## src/rtl/sensor_pkg.sv

```systemverilog
// Shared widths, FSM encoding and default thresholds for the sensor conditioner.
package sensor_pkg;

  localparam int ADC_W   = 12;
  localparam int LEVEL_W = 4;

  localparam int DEF_SAMPLE_DIV  = 50000;
  localparam int DEF_AVG_LOG2    = 3;
  localparam int DEF_DIAL_HYST   = 32;
  localparam int DEF_DARK_ON_TH  = 800;
  localparam int DEF_DARK_OFF_TH = 1200;

  typedef enum logic [1:0] {
    IDLE     = 2'd0,
    CAPTURE  = 2'd1,
    UPDATE   = 2'd2,
    CLASSIFY = 2'd3
  } state_t;

  function automatic logic [ADC_W-1:0] abs_diff(input logic [ADC_W-1:0] a,
                                                input logic [ADC_W-1:0] b);
    return (a >= b) ? a - b : b - a;
  endfunction

endpackage

```

## src/rtl/sensor_conditioner_if.sv

```systemverilog
// Raw ADC inputs and conditioned results; master = conditioner, slave = consumer/front end.
interface sensor_conditioner_if;
  import sensor_pkg::*;

  logic [ADC_W-1:0]   dial_value;
  logic [ADC_W-1:0]   cds_value;
  logic [ADC_W-1:0]   dial_filt;
  logic [ADC_W-1:0]   cds_filt;
  logic [LEVEL_W-1:0] dial_level;
  logic               dark;
  logic               sample_valid;
  logic               level_changed;
  logic               dark_rise;

  modport master (
    input  dial_value, cds_value,
    output dial_filt, cds_filt, dial_level, dark,
           sample_valid, level_changed, dark_rise
  );

  modport slave (
    output dial_value, cds_value,
    input  dial_filt, cds_filt, dial_level, dark,
           sample_valid, level_changed, dark_rise
  );

endinterface

```

## src/rtl/sensor_moving_avg.sv

```systemverilog
// Power-of-two moving average; the first load after reset fills every tap with the sample.
module sensor_moving_avg
  import sensor_pkg::*;
#(
  parameter int AVG_LOG2 = DEF_AVG_LOG2
) (
  input  logic             clk,
  input  logic             rst,
  input  logic             load,
  input  logic [ADC_W-1:0] sample,
  output logic [ADC_W-1:0] filt
);

  localparam int DEPTH = 1 << AVG_LOG2;
  localparam int SUM_W = ADC_W + AVG_LOG2;

  logic [ADC_W-1:0]    taps [DEPTH];
  logic [SUM_W-1:0]    sum;
  logic [AVG_LOG2-1:0] ptr;
  logic                primed;

  // NOTE: the tap array is reset explicitly because the first average after reset
  // must start from a known buffer; this keeps it in flops rather than a RAM macro.
  always_ff @(posedge clk) begin
    if (rst) begin
      sum    <= '0;
      ptr    <= '0;
      primed <= 1'b0;
      for (int i = 0; i < DEPTH; i++) taps[i] <= '0;
    end else if (load) begin
      if (!primed) begin
        for (int i = 0; i < DEPTH; i++) taps[i] <= sample;
        sum    <= SUM_W'(sample) << AVG_LOG2;
        primed <= 1'b1;
      end else begin
        sum       <= sum - SUM_W'(taps[ptr]) + SUM_W'(sample);
        taps[ptr] <= sample;
        ptr       <= ptr + 1'b1;
      end
    end
  end

  assign filt = ADC_W'(sum >> AVG_LOG2);

endmodule

```

## src/rtl/sensor_conditioner.sv

```systemverilog
// Sample-rate snapshot, moving average and hysteretic dial level / dark flag.
// Define SENSOR_CONDITIONER_BYPASS_EN to remove the averaging path (filt = snapshot).
module sensor_conditioner
  import sensor_pkg::*;
#(
  parameter int SAMPLE_DIV  = DEF_SAMPLE_DIV,
  parameter int AVG_LOG2    = DEF_AVG_LOG2,
  parameter int DIAL_HYST   = DEF_DIAL_HYST,
  parameter int DARK_ON_TH  = DEF_DARK_ON_TH,
  parameter int DARK_OFF_TH = DEF_DARK_OFF_TH
) (
  input logic                  clk,
  input logic                  rst,
  sensor_conditioner_if.master bus
);

  localparam int                CNT_W    = $clog2(SAMPLE_DIV);
  localparam logic [CNT_W-1:0]  CNT_LAST = CNT_W'(SAMPLE_DIV - 1);
  localparam logic [ADC_W-1:0]  HYST_TH  = ADC_W'(128 + DIAL_HYST);
  localparam logic [ADC_W-1:0]  ON_TH    = ADC_W'(DARK_ON_TH);
  localparam logic [ADC_W-1:0]  OFF_TH   = ADC_W'(DARK_OFF_TH);

  state_t             state, state_next;
  logic [CNT_W-1:0]   div_cnt;
  logic               tick;
  logic               capture, classify;
  logic [ADC_W-1:0]   snap_d, snap_c;
  logic [ADC_W-1:0]   dial_f, cds_f;
  logic [ADC_W-1:0]   dial_filt_q, cds_filt_q;
  logic [LEVEL_W-1:0] dial_level_q, cand;
  logic [ADC_W-1:0]   center;
  logic               level_move;
  logic               dark_q, primed;
  logic               sample_valid_q, level_changed_q, dark_rise_q;

  assign tick = (div_cnt == CNT_LAST);

  // NOTE: every clocked process uses non-blocking assignments so all registers
  // update from the same pre-edge values regardless of statement order.
  always_ff @(posedge clk) begin
    if (rst) begin
      div_cnt <= '0;
      state   <= IDLE;
    end else begin
      div_cnt <= tick ? '0 : div_cnt + 1'b1;
      state   <= state_next;
    end
  end

  // NOTE: outputs and next state take their defaults first so no path leaves them
  // unassigned and no latch is inferred.
  always_comb begin
    state_next = state;
    capture    = 1'b0;
    classify   = 1'b0;
    unique case (state)
      IDLE:     if (tick) state_next = CAPTURE;
      CAPTURE:  begin capture = 1'b1;  state_next = UPDATE; end
      UPDATE:   state_next = CLASSIFY;
      CLASSIFY: begin classify = 1'b1; state_next = IDLE; end
      default:  state_next = IDLE;
    endcase
  end

  always_ff @(posedge clk) begin
    if (rst) begin
      snap_d <= '0;
      snap_c <= '0;
    end else if (capture) begin
      snap_d <= bus.dial_value;
      snap_c <= bus.cds_value;
    end
  end

`ifdef SENSOR_CONDITIONER_BYPASS_EN
  assign dial_f = snap_d;
  assign cds_f  = snap_c;
`else
  logic load;
  assign load = (state == UPDATE);

  sensor_moving_avg #(.AVG_LOG2(AVG_LOG2)) u_avg_dial (
    .clk(clk), .rst(rst), .load(load), .sample(snap_d), .filt(dial_f)
  );

  sensor_moving_avg #(.AVG_LOG2(AVG_LOG2)) u_avg_cds (
    .clk(clk), .rst(rst), .load(load), .sample(snap_c), .filt(cds_f)
  );
`endif

  // Move only when the new value sits clearly outside the current bin plus margin.
  assign cand       = dial_f[ADC_W-1 -: LEVEL_W];
  assign center     = {dial_level_q, 1'b1, 7'b0};
  assign level_move = (cand != dial_level_q) && (abs_diff(dial_f, center) > HYST_TH);

  always_ff @(posedge clk) begin
    if (rst) begin
      dial_filt_q     <= '0;
      cds_filt_q      <= '0;
      dial_level_q    <= '0;
      dark_q          <= 1'b0;
      primed          <= 1'b0;
      sample_valid_q  <= 1'b0;
      level_changed_q <= 1'b0;
      dark_rise_q     <= 1'b0;
    end else begin
      sample_valid_q  <= 1'b0;
      level_changed_q <= 1'b0;
      dark_rise_q     <= 1'b0;
      if (classify) begin
        dial_filt_q    <= dial_f;
        cds_filt_q     <= cds_f;
        sample_valid_q <= 1'b1;
        if (!primed) begin
          dial_level_q    <= cand;
          level_changed_q <= (cand != '0);
          primed          <= 1'b1;
        end else if (level_move) begin
          dial_level_q    <= cand;
          level_changed_q <= 1'b1;
        end
        if (!dark_q && cds_f <= ON_TH) begin
          dark_q      <= 1'b1;
          dark_rise_q <= 1'b1;
        end else if (dark_q && cds_f >= OFF_TH) begin
          dark_q <= 1'b0;
        end
      end
    end
  end

  assign bus.dial_filt     = dial_filt_q;
  assign bus.cds_filt      = cds_filt_q;
  assign bus.dial_level    = dial_level_q;
  assign bus.dark          = dark_q;
  assign bus.sample_valid  = sample_valid_q;
  assign bus.level_changed = level_changed_q;
  assign bus.dark_rise     = dark_rise_q;

endmodule

```

## src/flat_wrapper.sv

```systemverilog
// flat-port wrapper written by rule: the top's interface ports become plain ports
module sensor_conditioner_flat import sensor_pkg::*;
#(
  parameter int SAMPLE_DIV  = DEF_SAMPLE_DIV,
  parameter int AVG_LOG2    = DEF_AVG_LOG2,
  parameter int DIAL_HYST   = DEF_DIAL_HYST,
  parameter int DARK_ON_TH  = DEF_DARK_ON_TH,
  parameter int DARK_OFF_TH = DEF_DARK_OFF_TH
)
  (clk, rst, bus_dial_value, bus_cds_value, bus_dial_filt, bus_cds_filt, bus_dial_level, bus_dark, bus_sample_valid, bus_level_changed, bus_dark_rise);
  sensor_conditioner_if bus_i ();
  input logic clk;
  input logic rst;
  input wire logic [$bits(bus_i.dial_value)-1:0] bus_dial_value;
  input wire logic [$bits(bus_i.cds_value)-1:0] bus_cds_value;
  output wire logic [$bits(bus_i.dial_filt)-1:0] bus_dial_filt;
  output wire logic [$bits(bus_i.cds_filt)-1:0] bus_cds_filt;
  output wire logic [$bits(bus_i.dial_level)-1:0] bus_dial_level;
  output wire logic [$bits(bus_i.dark)-1:0] bus_dark;
  output wire logic [$bits(bus_i.sample_valid)-1:0] bus_sample_valid;
  output wire logic [$bits(bus_i.level_changed)-1:0] bus_level_changed;
  output wire logic [$bits(bus_i.dark_rise)-1:0] bus_dark_rise;
  assign bus_i.dial_value = bus_dial_value;
  assign bus_i.cds_value = bus_cds_value;
  assign bus_dial_filt = bus_i.dial_filt;
  assign bus_cds_filt = bus_i.cds_filt;
  assign bus_dial_level = bus_i.dial_level;
  assign bus_dark = bus_i.dark;
  assign bus_sample_valid = bus_i.sample_valid;
  assign bus_level_changed = bus_i.level_changed;
  assign bus_dark_rise = bus_i.dark_rise;
  sensor_conditioner #(.SAMPLE_DIV(SAMPLE_DIV), .AVG_LOG2(AVG_LOG2), .DIAL_HYST(DIAL_HYST), .DARK_ON_TH(DARK_ON_TH), .DARK_OFF_TH(DARK_OFF_TH)) u_core (.clk(clk), .rst(rst), .bus(bus_i));
endmodule
```

## config.mk

```make
export PLATFORM = ihp-sg13g2
export DESIGN_NAME = sensor_conditioner_flat
export DESIGN_NICKNAME = d
export VERILOG_FILES = /design/src/rtl/sensor_pkg.sv /design/src/rtl/sensor_conditioner_if.sv /design/src/rtl/sensor_moving_avg.sv /design/src/rtl/sensor_conditioner.sv /design/src/flat_wrapper.sv
export SDC_FILE = /design/constraint.sdc
export NUM_CORES = 1
export LEC_CHECK = 0
export BUFFER_PORTS_ARGS = -buffer_cell sg13g2_buf_2
export CAP_MARGIN = 10
export CORE_MARGIN = 22
export CORE_UTILIZATION = 45
export DETAILED_ROUTE_END_ITERATION = 8
export MAX_ROUTING_LAYER = Metal4
export PLACE_DENSITY = 0.68
export SKIP_CTS_REPAIR_TIMING = 1
export SLEW_MARGIN = 30
export SYNTH_ARGS = -nofsm -noshare
export SYNTH_HDL_FRONTEND = slang
export SYNTH_HIERARCHICAL = 1
export SYNTH_SLANG_ARGS = --single-unit
```

## constraint.sdc

```tcl
create_clock -name clk -period 6.3 [get_ports clk]
set_input_delay 1.89 -clock clk [delete_from_list [all_inputs] [get_ports clk]]
set_output_delay 1.89 -clock clk [all_outputs]
set_load 0.1 [all_outputs]
```

Word-level counts from Yosys, hierarchy flattened:

Memory sizes are Yosys's and may differ from the RTL's. A register that Yosys moved wholly into a read port is not among the register bits.
Index checks and enable logic that the tools add are counted.

* add/sub/neg operators: 9
* order comparisons: 4
* equal/unequal tests: 7
* muxes and demuxes: 51
* bitwise operators: 17
* reduce and logical (&&, ||, !) cells: 14

Operators with widths (number)
* 12-bit 2-to-1 mux: 19
* 15-bit by 12-bit adder with 15-bit output: 2
* 15-bit 2-to-1 mux: 2
* 15-bit by 12-bit subtractor with 15-bit output: 2
* 12-bit OR reduction: 2
* 12-bit subtractor: 2
* 1-bit 2-to-1 mux: 20
* 3-bit 2-to-1 mux: 6
* 16-bit by 1-bit adder with 16-bit output, second input constant: 1
* 16-bit equality test, second input constant: 1
* 1-bit bitwise OR: 16
* 12-bit by 11-bit >= comparator with 1-bit output, second input constant: 1
* 12-bit >= comparator: 1
* 12-bit by 8-bit greater-than comparator with 1-bit output, second input constant: 1
* 12-bit by 10-bit <= comparator with 1-bit output, second input constant: 1
* 4-bit 2-to-1 mux: 2
* 2-bit one-hot mux with 4 select lines: 1
* 3-bit by 1-bit adder with 3-bit output, second input constant: 2
* 2-bit AND reduction: 3
* 2-bit equality test, second input constant: 2
* 2-bit by 1-bit inequality test with 1-bit output, second input constant: 2
* 4-bit inequality test: 1
* 4-bit nonzero test: 1
* 2-bit OR reduction: 2
* 7 further kinds: 9

* register bits after elaboration: 112
* bits in writable memories: 192
* input port bits: 26
* logic and storage cells: 121
* memories kept: 2

Memory list
* u_core.u_avg_cds.taps: depth 8, bits a word 12, rd ports 1, clocked after Yosys merged registers in 1, wr ports 8, line sensor_moving_avg.sv:17 `logic [ADC_W-1:0] taps [DEPTH];`
* u_core.u_avg_dial.taps: depth 8, bits a word 12, rd ports 1, clocked after Yosys merged registers in 1, wr ports 8, line sensor_moving_avg.sv:17

Longest topological paths before layout:

* depth in word-level cells: 6
* depth in mapped cells: 19
* mapped depth without buffers: 13

By module:

The synthesis kept the hierarchy.

Modules (own cells, without submodules)
* sensor_moving_avg (u_core.u_avg_dial): instances 1, cells each 827, area each 13297.4 um^2, sequential area each 5780.7 um^2
* sensor_moving_avg (u_core.u_avg_cds): instances 1, cells each 790, area each 12941.7 um^2, sequential area each 5780.7 um^2
* sensor_conditioner: instances 1, cells each 401, area each 6577.2 um^2, sequential area each 3674.2 um^2

Least setup slack after synthesis:

No wires, ideal clock.

* kind: input -> register
* start point: input port rst
* end point: memory u_core.u_avg_cds.taps[3][0]
* data arrival time: 2.705 ns
* data required time: 6.172 ns
* setup slack: 3.467 ns
* stages: 7
* buffers on the path: 2
* path through: buf_1 -> inv_1 -> nand2_1 -> a21oi_1 -> buf_1 -> nand2_1 -> o21ai_1

RTL lines
* from (decl): line flat_wrapper.sv:13 `input logic rst;`
* to (decl): line sensor_moving_avg.sv:17

==> results.ini <==
[die]
rows = 71
ios = 58
start_util_pct = 45.33
die_h_microns = 314.1
num_tap_cells = 0
fp.dieW_microns = 314.1
core_area_sq_um = 72400
die_area_sq_um = 98630

[setup_path]
critical_path.max_stage_delay_ns = 0.36
worstSetupStartpointType = register
ff2ff_path_depth = 15
worst-endpoint-arrival_ns = 3.74
r2r-end = u_core/u_avg_cds/sum[13]
crit_chain = buf_1 -> buf_1 -> mux4_1 -> mux2_1 -> xor2_1 -> or4_1 -> o21ai_1 -> nor4_1 -> a221oi_1 -> o21ai_1 -> a221oi_1 -> a21oi_1 -> mux2_1 -> and4_1 -> or4_1
cpLargestDelayFamily = compound AO/OA/AOI/OAI gates
critPathMaxFanout = 8
critPathCaptureType = register
r2r_setup_slack_ns = 2.75
crit_buf_inv = 2
slowest_stage = dfrbpq_1
required_ns = 6.49
criticalPathCategory = register to register
cp.depth = 15

[global_routing]
grt_pass1_wl_microns = 100900
grt_use_total_pct = 11.74
grt_overflow = 0
grt_pass1_vias = 14690
grt_antenna_before_repair = 0
grt_max_degree = 9

[sta]
fin_skew_ns = 0.008202
timing.fmax_mhz = 281.9
max_slew_margin_pct = 76.35
period_minus_slack_ns = 3.548
min_period_over_period_pct = 56.31
slew_violations = 0
rsz0062_at_grt = no
worst_slew_pin_slew_ns = 0.5929
fin_setup_tns_ns = 0
hold_viol = 0
final-setup-viol-count = 0
drv_fanout = 0

[clock_network]
cts-root-buf = buf_8
insertion_delay_ns = 0.31
clk_pin_slew_ns = 0.03
clockBufferDepth = 3
tritoncts = built
numCtsBuffers = 48
htreeDepth = 3
cts_sinks = 311

[route]
drc_errors = 0
post_drt_via_cell_ratio = 6.190
first_pass_iters = 5
drt_wl_total_microns = 65030
wl_per_cell_microns = 27.07
ant_nets = 0
vias = 14870
first_iter_violations = 839

[power_and_ir_drop]
ir_drop_uv = 3109
leakagePower_nw = 2394
power_density_nw_per_um2 = 117.2
p_total_mw = 4.347

[run]
max-cap-violations = 0

[place]
dpl.hpwl_microns = 49910
gp_congestion = 0.5976
io_buffers = 57
dp_cells = 2352

[synthesis]
synth_xor_xnor_area_share_pct = 4.025
synth_top_area_share_pct = 46.43
ys_types = 40
synth_area_sq_um = 32820
ys_ff_latch = 311
synth-simple-area-share_pct = 19.69
synth-main-ff-cell = dfrbpq_1
yosysSeqAreaShare_pct = 46.43
yosysMostFrequentCell = nand2_1
synth.area.mux_share_pct = 11.32
synth-compound-area-share_pct = 12.48
yosysTopAreaCell = dfrbpq_1
synthCells = 2018
synthTopCellsByCount = 375 x nand2_1, 311 x dfrbpq_1, 211 x o21ai_1
ys_top_cells_by_area = dfrbpq_1 46%, nand2_1 8.3%, mux2_1 6.9%, o21ai_1 5.8%, mux4_1 4.4%
syn_avg_cell_area_sq_um = 16.26
synth_comb_area_leader = simple AND/OR/NAND/NOR gates
synth_warnings = 6

[min_path]
whs_endpoint = u_core/u_avg_dial/taps[1][2]
hold_path_depth = 2
min_from = u_core/u_avg_dial/taps[1][2]
min_path_type = register to register

[final_layout]
stdcell_count = 2402
final_nets = 2428
antenna_cells = 0
final_util_pct = 51.23
drive_gt1_share_pct = 5.037
area_growth_pct = 13.01

[status]
status = finished, final reports clean

[worst max path at each step]
stage                         from                           to  slack, ns
after CTS                 register     u_core/u_avg_cds/sum[13]       2.78
after floorplan                rst  u_core/u_avg_cds/taps[3][0]       3.47
after global routing      register     u_core/u_avg_cds/sum[13]       2.50
after detailed placement  register     u_core/u_avg_cds/sum[13]       2.81
after global placement    register     u_core/u_avg_cds/sum[13]       2.85
final                     register     u_core/u_avg_cds/sum[13]       2.75
[power breakdown]
| part | internal [mW] | total, mW | switching [mW] |
|---|---|---|---|
| Combinational | 0.0163 | 0.0674 | 0.0508 |
| Sequential | 2.68 | 2.68 | 0.00117 |
| Clock | 1.02 | 1.60 | 0.575 |
[worst reg2reg max path, stage by stage, from the launching register on]
cell and delay (ns):
dfrbpq_1 0.36, buf_1 0.31, buf_1 0.29, mux4_1 0.20
mux2_1 0.21, xor2_1 0.27, or4_1 0.18, o21ai_1 0.06
nor4_1 0.16, a221oi_1 0.14, o21ai_1 0.33, a221oi_1 0.22
a21oi_1 0.19, mux2_1 0.21, and4_1 0.09, or4_1 0.19
[metrics by stage]
step,setup slack (ns),hold WS (ns),area (sq um)
final,2.752,0.2901,37090
after global routing,2.499,0.3033,37090
after CTS,2.780,0.2899,37090
after detailed placement,2.812,0.2829,35050
after global placement,2.854,0.2775,35050
after floorplan,3.467,0.2664,35050
[kinds of logic (layout without fill, tap and decap cells)]
family,Yosys count,in the layout
AOI/OAI and AO/OA,416,416
and+or+nand+nor,787,787
xor gates and xnor gates,91,91
muxes,163,163
buffers and inverters,247,323
DFF,311,311
other,3,311
[layer usage]
metal | vias to the layer above | global-route usage, % | wire (microns)
Metal2 | 6842 | 22.16 | 35840
Metal4 | 0 | 0.02601 | 2252
Metal5 | - | - | 0
Metal3 | 411 | 12.77 | 26930
Metal1 | 7615 | - | -
[flip-flops by register name, summed over array words and instances, names as in the netlist, named ones only]
name and count:
u_core/bus.sample_valid 1, u_core/primed 1, u_core/bus.dial_filt 12, u_core/u_avg_cds/taps 96
u_core/u_avg_dial/taps 96, u_core/bus.dial_level 4, u_core/bus.cds_filt 12, u_core/snap_c 12
u_core/div_cnt 16, u_core/u_avg_cds/sum 15, u_core/bus.dark 1, u_core/u_avg_dial/primed 1
u_core/snap_d 12, u_core/bus.level_changed 1, u_core/state 2, u_core/u_avg_cds/ptr 3
u_core/u_avg_dial/ptr 3, u_core/u_avg_cds/primed 1, u_core/u_avg_dial/sum 15, u_core/bus.dark_rise 1
[placed cells by master (no fill, tap or decap), types with 30 or more instances in the layout]
| master | n |
|---|---|
| buf_16 | 40 |
| a221oi_1 | 30 |
| inv_1 | 65 |
| buf_1 | 152 |
| dfrbpq_1 | 311 |
| nand2_1 | 375 |
| buf_2 | 57 |
| nor2_1 | 134 |
| nor2b_1 | 43 |
| nand3_1 | 66 |
| mux4_1 | 38 |
| a21oi_1 | 124 |
| tiehi | 311 |
| mux2_1 | 125 |
| xnor2_1 | 63 |
| o21ai_1 | 211 |
[layout make-up]
type | instances | area [sq um]
Fill cell | 4006 | 35310
Timing Repair Buffer | 209 | 1620
Multi-Input combinational cell | 1457 | 15590
Inverter | 64 | 348.4
Clock inverter | 1 | 5.443
Sequential cell | 311 | 15240
Clock buffer | 49 | 2027
Tie cell | 311 | 2257
Power figures use the tool's default switching activity.
